### src/rtl/la_andn_pipe.sv
// Pipelined N-input AND/NAND reduction with valid/ready handshaking.
// Each stage folds one partial product into the next; the final stage drives z directly.
module la_andn_pipe #(
    parameter int unsigned N      = 8,
    parameter int unsigned STAGES = 2,
    parameter bit          INVERT = 1'b0,
    parameter              PROP   = "DEFAULT"
) (
    input  logic         clk,
    input  logic         nreset,
    input  logic         in_valid,
    input  logic [N-1:0] in,
    output logic         in_ready,
    output logic         out_valid,
    output logic         z,
    input  logic         out_ready
);

    localparam int unsigned W    = STAGES;
    localparam int unsigned LAST = STAGES - 1;

    if (N < 2 || STAGES < 1 || STAGES > N - 1) begin : g_bad_cfg
        $error("la_andn_pipe(%s): requires N >= 2 and 1 <= STAGES <= N-1", PROP);
    end

    logic [W-1:0]      grp;
    logic [STAGES-1:0] vld;
    logic [STAGES-1:0] vld_src;
    logic [STAGES-1:0] acc;
    logic              fin;

    // Operand split into W contiguous groups, one AND per group
    always_comb begin
        grp = '1;
        for (int unsigned i = 0; i < N; i++) begin
            if (!in[i]) grp[(i * W) / N] = 1'b0;
        end
    end

    // Stage k can take a new entry when empty or when its contents move on
    always_comb begin
        logic take;
        acc       = '0;
        take      = !vld[LAST] || out_ready;
        acc[LAST] = take;
        for (int k = int'(LAST) - 1; k >= 0; k--) begin
            take   = !vld[k] || take;
            acc[k] = take;
        end
    end

    assign vld_src   = STAGES'({vld, in_valid});
    assign in_ready  = acc[0];
    assign out_valid = vld[LAST];

    always_ff @(posedge clk or negedge nreset) begin
        if (!nreset) begin
            vld <= '0;
        end else begin
            vld <= (acc & vld_src) | (~acc & vld);
        end
    end

    if (STAGES > 1) begin : g_multi
        logic [W-1:0] data [STAGES-1];
        logic [W-1:0] src  [STAGES-1];

        // Each later stage ANDs the two lowest partials and shifts the rest down
        always_comb begin
            src[0] = grp;
            for (int k = 1; k < int'(STAGES) - 1; k++) begin
                src[k]    = {1'b1, data[k-1][W-1:1]};
                src[k][0] = data[k-1][0] & data[k-1][1];
            end
        end

        always_ff @(posedge clk or negedge nreset) begin
            if (!nreset) begin
                for (int k = 0; k < int'(STAGES) - 1; k++) data[k] <= '0;
            end else begin
                for (int k = 0; k < int'(STAGES) - 1; k++) begin
                    if (acc[k]) data[k] <= src[k];
                end
            end
        end

        assign fin = &data[STAGES-2];
    end else begin : g_single
        assign fin = &grp;
    end

    // Final stage: z is forced low whenever the stage loads a bubble
    always_ff @(posedge clk or negedge nreset) begin
        if (!nreset) begin
            z <= 1'b0;
        end else if (acc[LAST]) begin
            z <= vld_src[LAST] & (fin ^ INVERT);
        end
    end

endmodule
### config.mk
export PLATFORM = ihp-sg13g2
export DESIGN_NAME = la_andn_pipe
export DESIGN_NICKNAME = d
export VERILOG_FILES = /design/src/rtl/la_andn_pipe.sv
export SDC_FILE = /design/constraint.sdc
export NUM_CORES = 1
export LEC_CHECK = 0
export BUFFER_PORTS_ARGS = -buffer_cell sg13g2_buf_4
export CELL_PAD_IN_SITES_DETAIL_PLACEMENT = 0
export CELL_PAD_IN_SITES_GLOBAL_PLACEMENT = 1
export CORE_AREA = 17 17 80 83
export CTS_BUF_LIST = sg13g2_buf_4
export DETAILED_ROUTE_END_ITERATION = 6
export DIE_AREA = 0 0 97 100
export PLACE_DENSITY_LB_ADDON = 0.3
export SYNTH_ARGS = -nofsm -noshare
export SYNTH_HDL_FRONTEND = slang
export SYNTH_SLANG_ARGS = --single-unit
### constraint.sdc
create_clock -name clk -period 1.3 [get_ports clk]
set_clock_uncertainty 0.1 [all_clocks]
set_input_delay 0.26 -clock clk [delete_from_list [all_inputs] [get_ports clk]]
set_output_delay 0.26 -clock clk [all_outputs]
set_load 0.005 [all_outputs]
# Word level (Yosys, flattened, before mapping)
# Cells that the tools add are included.
# totals
reg_bits,5
inputBits,12
out_inout_bits,3
# classes
muxes,8
n_bitwise,5
n_reduce_logical,5
# op_table
cell,n
$mux 1,8
$and 2x2->2,2
$logic_not 1->1,2
$logic_or 1x1->1,2
$not 2->2,1
$or 2x2->2,1
$reduce_and 2->1,1
$and 1x1->1,1

# Logic depth before layout (Yosys ltp)
# Gate-level depths: netlist of the first run.
# depth
ltp_word,6
ltp_mapped,2

# Least setup slack after synthesis of the first run
# Ideal clock, no wire load.
# synth_path
path_kind,input to register
startpoint,input port out_ready
endpoint,register g_multi.data[0] (netlist name)
setup_time_ns,0.118
arrival_ns,0.603
required_ns,1.082
setup_slack_ns,0.479
path_stages,2
path_buffers,0
cell_sequence,nand3b_1 -> mux2_1
# synth_between
elab_chain_len,2
# synth_rtl
item,line_no,source
"start, declared",16,input logic out_ready
$logic_or 1x1->1,44,take = !vld[LAST] || out_ready;
$logic_or 1x1->1,47,take = !vld[k] || take;
"end signal, assigned by index",82,if (acc[k]) data[k] <= src[k];
"end, declared",65,logic [W-1:0] data [STAGES-1];
# Every way passes these cells.
# A chain may end at the register's enable or synchronous reset.

# Worst setup path in the final report of the first run
# layout_path
startpoint,register vld[1]
endpoint,output port in_ready
# layout_between
elab_chain_len,3
# layout_rtl
item,line_no,source
"start, declared",27,logic [STAGES-1:0] vld;
"start signal, assigned",60,vld <= (acc & vld_src) | (~acc & vld);
$logic_not 1->1,44,
$logic_or 1x1->1,44,
$logic_or 1x1->1,47,
"end, declared",13,"output logic in_ready,"
# Every way passes these cells.

==> results of run 1 <==
==> sequential cells by signal, indices dropped and copies added (netlist names) <==
| register | count |
|---|---|
| g_multi.data | 2 |
| z | 1 |
| vld | 2 |
==> cell families after synthesis <==
kind of cell / share of synthesized area, %
muxes: 14.3
DFF: 64.3
and+or+nand+nor: 21.4
==> metal layers <==
layer	GRT usage, %	up-vias	part of all wire, %
Metal5	0	-	0
Metal4	0	0	0
Metal3	3.84	0	72
Metal2	2.13	78	28
Metal1	-	94	-
==> worst max-delay path by stage <==
stage               startpoint              end  slack, ps
floorplan            out_ready  g_multi.data[0]        480
global placement     out_ready         in_ready        290
detailed placement   out_ready         in_ready        270
CTS                     vld[1]         in_ready        230
global route            vld[1]         in_ready        150
finish                  vld[1]         in_ready        250
==> worst max-delay path, stage by stage, from the launching register on <==
cell and delay (ps):
sg13g2_dfrbpq_1 200, sg13g2_nand3b_1 200, sg13g2_buf_4 140
==> layout make-up <==
cell class | count | area [sq um]
Clock buffer | 3 | 43.5
Clock inverter | 1 | 5.44
Fill cell | 284 | 3140
Multi-Input combinational cell | 10 | 136
Sequential cell | 5 | 245
Timing Repair Buffer | 14 | 203
==> metrics by stage <==
step | utilization [%] | total power, mW | cells | instance area [sq um] | worst slack [ps]
CTS | 16.8 | 0.383 | 33 | 633 | 226
finish | 16.8 | 0.379 | 33 | 633 | 248
global route | 16.8 | 0.396 | 33 | 633 | 153
global placement | 15.5 | 0.254 | 29 | 584 | 295
floorplan | - | 0.227 | 15 | 381 | 479
detailed placement | 15.5 | 0.254 | 29 | 584 | 268
==> power breakdown <==
group	internal (mW)	total (mW)	switching, mW
clock network	0.0862	0.127	0.0409
logic	0.0269	0.0358	0.00891
registers	0.213	0.216	0.00282
==> synthesized netlist by cell type (all sizes together) <==
library cell	n	area share [%]
dfrbpq	5	64
mux2	3	14
nand2b	3	7.1
and4	2	7.6
and3	1	3.3
nand3b	1	3.3
==> results.toml, run 1 <==
[status]
run_status = "finished clean"

[drt]
routed_via_density = 5.21
ant_nets = 0
detail_route.wirelength.metal2_microns = 245
overall_routed_net_length_microns = 882
detail_route.iter0.violations = 25
metal4_wirelength_microns = 0
detail_route.first_pass.iterations = 2
metal3RoutedLength_microns = 637
post-route-drc-count = 0
dr_total_vias = 172
routed_wire_per_std_cell_microns = 26.7

[timing]
rsz0062_at_grt = "no"
period_needed_ps = 1050
final_min_period_over_clock_period_pct = 80.9
count_of_final_max_slew_check_failures = 0
timing.final.hold_violations = 0
tightest_slew_ps = 199
fin_setup_tns_ps = 0
drv_fanout = 0
final.hold.worst_slack_ps = 162
fmaxAchievable_mhz = 951
max-slew-margin-rel_pct = 92.1
final_setup_violation_count = 0

[min_path]
holdPathEnd = "vld[0]"
hold_path.startpoint = "in_valid"
hold_depth = 2
min-delay-path-class = "in2reg"

[critical_path]
endpoint_arrival_time_on_the_critical_path_ps = 690
timing.rr.start = "vld[1]"
regToRegSetupSlack_ps = 510
cp.required_ps = 940
crit-reg2reg-capture = "g_multi.data[1]"
r2r.worst_path.cells = 2
crit_path_max_fanout = 4
timing.setup.critical_path_class = "reg2out"
worstSetupEndpointType = "output pin"
cp-start-kind = "flip-flop"

[floorplan]
std_cell_rows = 16
design.core.area_sq_um = 3770
ios = 15
start_util_pct = 10.1
die_footprint_sq_um = 9700
taps = 0
die_height_microns = 100
dieWidth_microns = 97

[power_and_ir_drop]
power_dens_cells_nw_per_um2 = 598
vdd_drop_max_mv = 2.40
p_leak_nw = 199

[global_routing]
grt_pass1_vias = 204
grt_overflow_total = 0
grt_antenna_before_repair = 0
grt_first_pass_wirelength_mm = 1.44
grt_max_degree = 6
grt_use_total_pct = 1.57

[synth]
synth_cell_area_sq_um = 381
avg_synthesized_cell_area_sq_um = 25.4
syn_nets = 27
synth_seq_area_share_pct = 64.3
yosys_warnings = 1
yosys.cell_types.count = 6
yosys_register_bits = 5
synthesis.instances = 15

[clock_network]
cts_resized = 0
cts_sinks = 5
clockBufferDepth = 2
cts_hold_repair.buffers = 0
clk_transition_reported_paths_ps = 30
cts-root-buf = "sg13g2_buf_4"
cts_made_buffers = 3
cts_max_level = 1
insertion_delay_ps = 160
post_cts.repair.setup_buffers = 0
tritoncts = "done"

[place]
gp_routability_congestion = 0.515
numPortBuffers = 14

[layout]
final_common_cell = "sg13g2_buf_4"
layout-drive-gt1-share_pct = 51.5
syn2layout_area_growth_pct = 66.2
layout.cells.most_common_list = "sg13g2_buf_4 (17), sg13g2_dfrbpq_1 (5), sg13g2_nand2b_1 (3), sg13g2_mux2_1 (3), sg13g2_and4_1 (2)"
layout.nets = 46
antenna_cells = 0

[job]
max_capacitance_violation_count = 0
No activity file was read; power rests on OpenSTA's default activity.
==> run 2: changes to the inputs <==
==> constraint.sdc (replaced) <==
create_clock -name clk -period 1.1 [get_ports clk]
set_clock_uncertainty 0.1 [all_clocks]
set_input_delay 0.22 -clock clk [delete_from_list [all_inputs] [get_ports clk]]
set_output_delay 0.22 -clock clk [all_outputs]
set_load 0.005 [all_outputs]
==> results.toml, run 2 (same netlist as run 1, synthesis figures left out) <==
[drt]
dr_total_vias = 169
ant_nets = 0
overall_routed_net_length_microns = 867
routed_via_density = 4.83
detail_route.iter0.violations = 7
routed_wire_per_std_cell_microns = 24.8
detail_route.first_pass.iterations = 2
post-route-drc-count = 0

[critical_path]
crit-reg2reg-capture = "g_multi.data[0]"
worstSetupEndpointType = "output pin"
regToRegSetupSlack_ps = 270
r2r.worst_path.cells = 3
cp.required_ps = 780
endpoint_arrival_time_on_the_critical_path_ps = 640
crit_path_max_fanout = 3
timing.rr.start = "vld[1]"
timing.setup.critical_path_class = "reg2out"
cp-start-kind = "flip-flop"

[floorplan]
start_util_pct = 10.1
taps = 0
die_height_microns = 100
std_cell_rows = 16
dieWidth_microns = 97
ios = 15
design.core.area_sq_um = 3770
die_footprint_sq_um = 9700

[timing]
tightest_slew_ps = 148
count_of_final_max_slew_check_failures = 0
timing.final.hold_violations = 0
timing.final.ws_setup_ps = 142
final.hold.worst_slack_ps = 128
drv_fanout = 0
final_setup_violation_count = 0
period_needed_ps = 958
rsz0062_at_grt = "no"
max-slew-margin-rel_pct = 94.1
fmaxAchievable_mhz = 1040
final_min_period_over_clock_period_pct = 87.0
fin_setup_tns_ps = 0

[clock_network]
cts-root-buf = "sg13g2_buf_4"
cts_hold_repair.buffers = 0
clk_transition_reported_paths_ps = 30
clockBufferDepth = 2
cts_max_level = 1
tritoncts = "done"
cts_sinks = 5
cts_made_buffers = 3
insertion_delay_ps = 160

[power_and_ir_drop]
p_leak_nw = 200
fraction_of_power_spent_switching_nets_pct = 13.9
power.net_switching_uw = 62.5
power.sequential.fraction_pct = 56.7
p_int_uw = 387
power.clock.fraction_pct = 33.3
total_power_of_the_final_layout_uw = 449
vdd_drop_max_mv = 3.05
power_dens_cells_nw_per_um2 = 694
share_comb_of_total_power_pct = 10.0

[layout]
final_common_cell = "sg13g2_buf_4"
biggestRegsByFlops = "g_multi.data: 2 flops, vld: 2 flops, z: 1 flops"
antenna_cells = 0
final_cell_area_sq_um = 648
syn2layout_area_growth_pct = 70.0
fillers = 275
layout.cells.most_common_list = "sg13g2_buf_4 (17), sg13g2_dfrbpq_1 (5), sg13g2_nand2b_1 (3), sg13g2_mux2_1 (3)"
final-instance-count-excl-fill = 35
utilization_after_layout_pct = 17.2
layout-drive-gt1-share_pct = 48.6
layout.nets = 48

[place]
dpl.cell_count = 29
hpwlAfterDp_microns = 747
numPortBuffers = 14
post_placement_worst_setup_slack_ps = 146
cell_area_after_placement_sq_um = 584
gp_routability_congestion = 0.535

[global_routing]
grt_max_degree = 6
grt_use_total_pct = 1.49
grt_pass1_vias = 207
grt_first_pass_wirelength_mm = 1.35
grt_antenna_before_repair = 0
grt_overflow_total = 0

[min_path]
min-delay-path-class = "in2reg"
holdPathEnd = "vld[0]"
hold_path.startpoint = "in_valid"
hold_depth = 2

[job]
max_capacitance_violation_count = 0

[status]
run_status = "finished clean"
## run 2: changes by cell type in the layout (fill, tap and decap cells not counted)
cell / delta
sg13g2_buf_1: +2
## run 2: worst max-delay path by stage
stage,start,to,slack [ps],depth (start not counted)
2_1_floorplan,out_ready,g_multi.data[0],320,2
3_5_place_dp,out_ready,in_ready,150,3
5_1_grt,vld[1],in_ready,70,2
4_1_cts,vld[1],in_ready,60,2
3_3_place_gp,out_ready,in_ready,130,3
6_report,vld[1],in_ready,140,2
## run 2: layout make-up
cell class                 instances  area [sq um]  share of cell area, %
sequential                         5           245                   37.8
timing repair buffer              16           218                   33.6
multi-input combinational         10           136                   21.0
clock buffer                       3          43.5                   6.72
clock inverter                     1          5.44                  0.840
## run 2: what timing repair did
| action | in CTS | in global routing |
|---|---|---|
| setup endpoints to repair | 0 | 1 |
| endpoints found under the hold margin | 0 | 0 |
| setup buffers | 0 | 2 |
| gates resized for setup | 0 | 0 |
## run 2: critical path, stage by stage (launching register included)
cell	delay, ps
sg13g2_dfrbpq_1	200
sg13g2_nand3b_1	160
sg13g2_buf_4	120
## run 2: power by group through the flow
stage	clock network (mW)	logic, mW	registers (mW)
2_1_floorplan	0	0.0119	0.256
3_3_place_gp	0	0.0430	0.257
3_5_place_dp	0	0.0431	0.257
4_1_cts	0.153	0.0432	0.255
5_1_grt	0.160	0.0484	0.255
6_report	0.150	0.0450	0.255
## run 2: metal layers
metal / vias to the layer above / GRT usage [%] / routed length, microns
Metal5: - / 0 / 0
Metal4: 0 / 0 / 0
Metal3: 0 / 3.87 / 634
Metal2: 71 / 1.70 / 232
Metal1: 98 / - / -
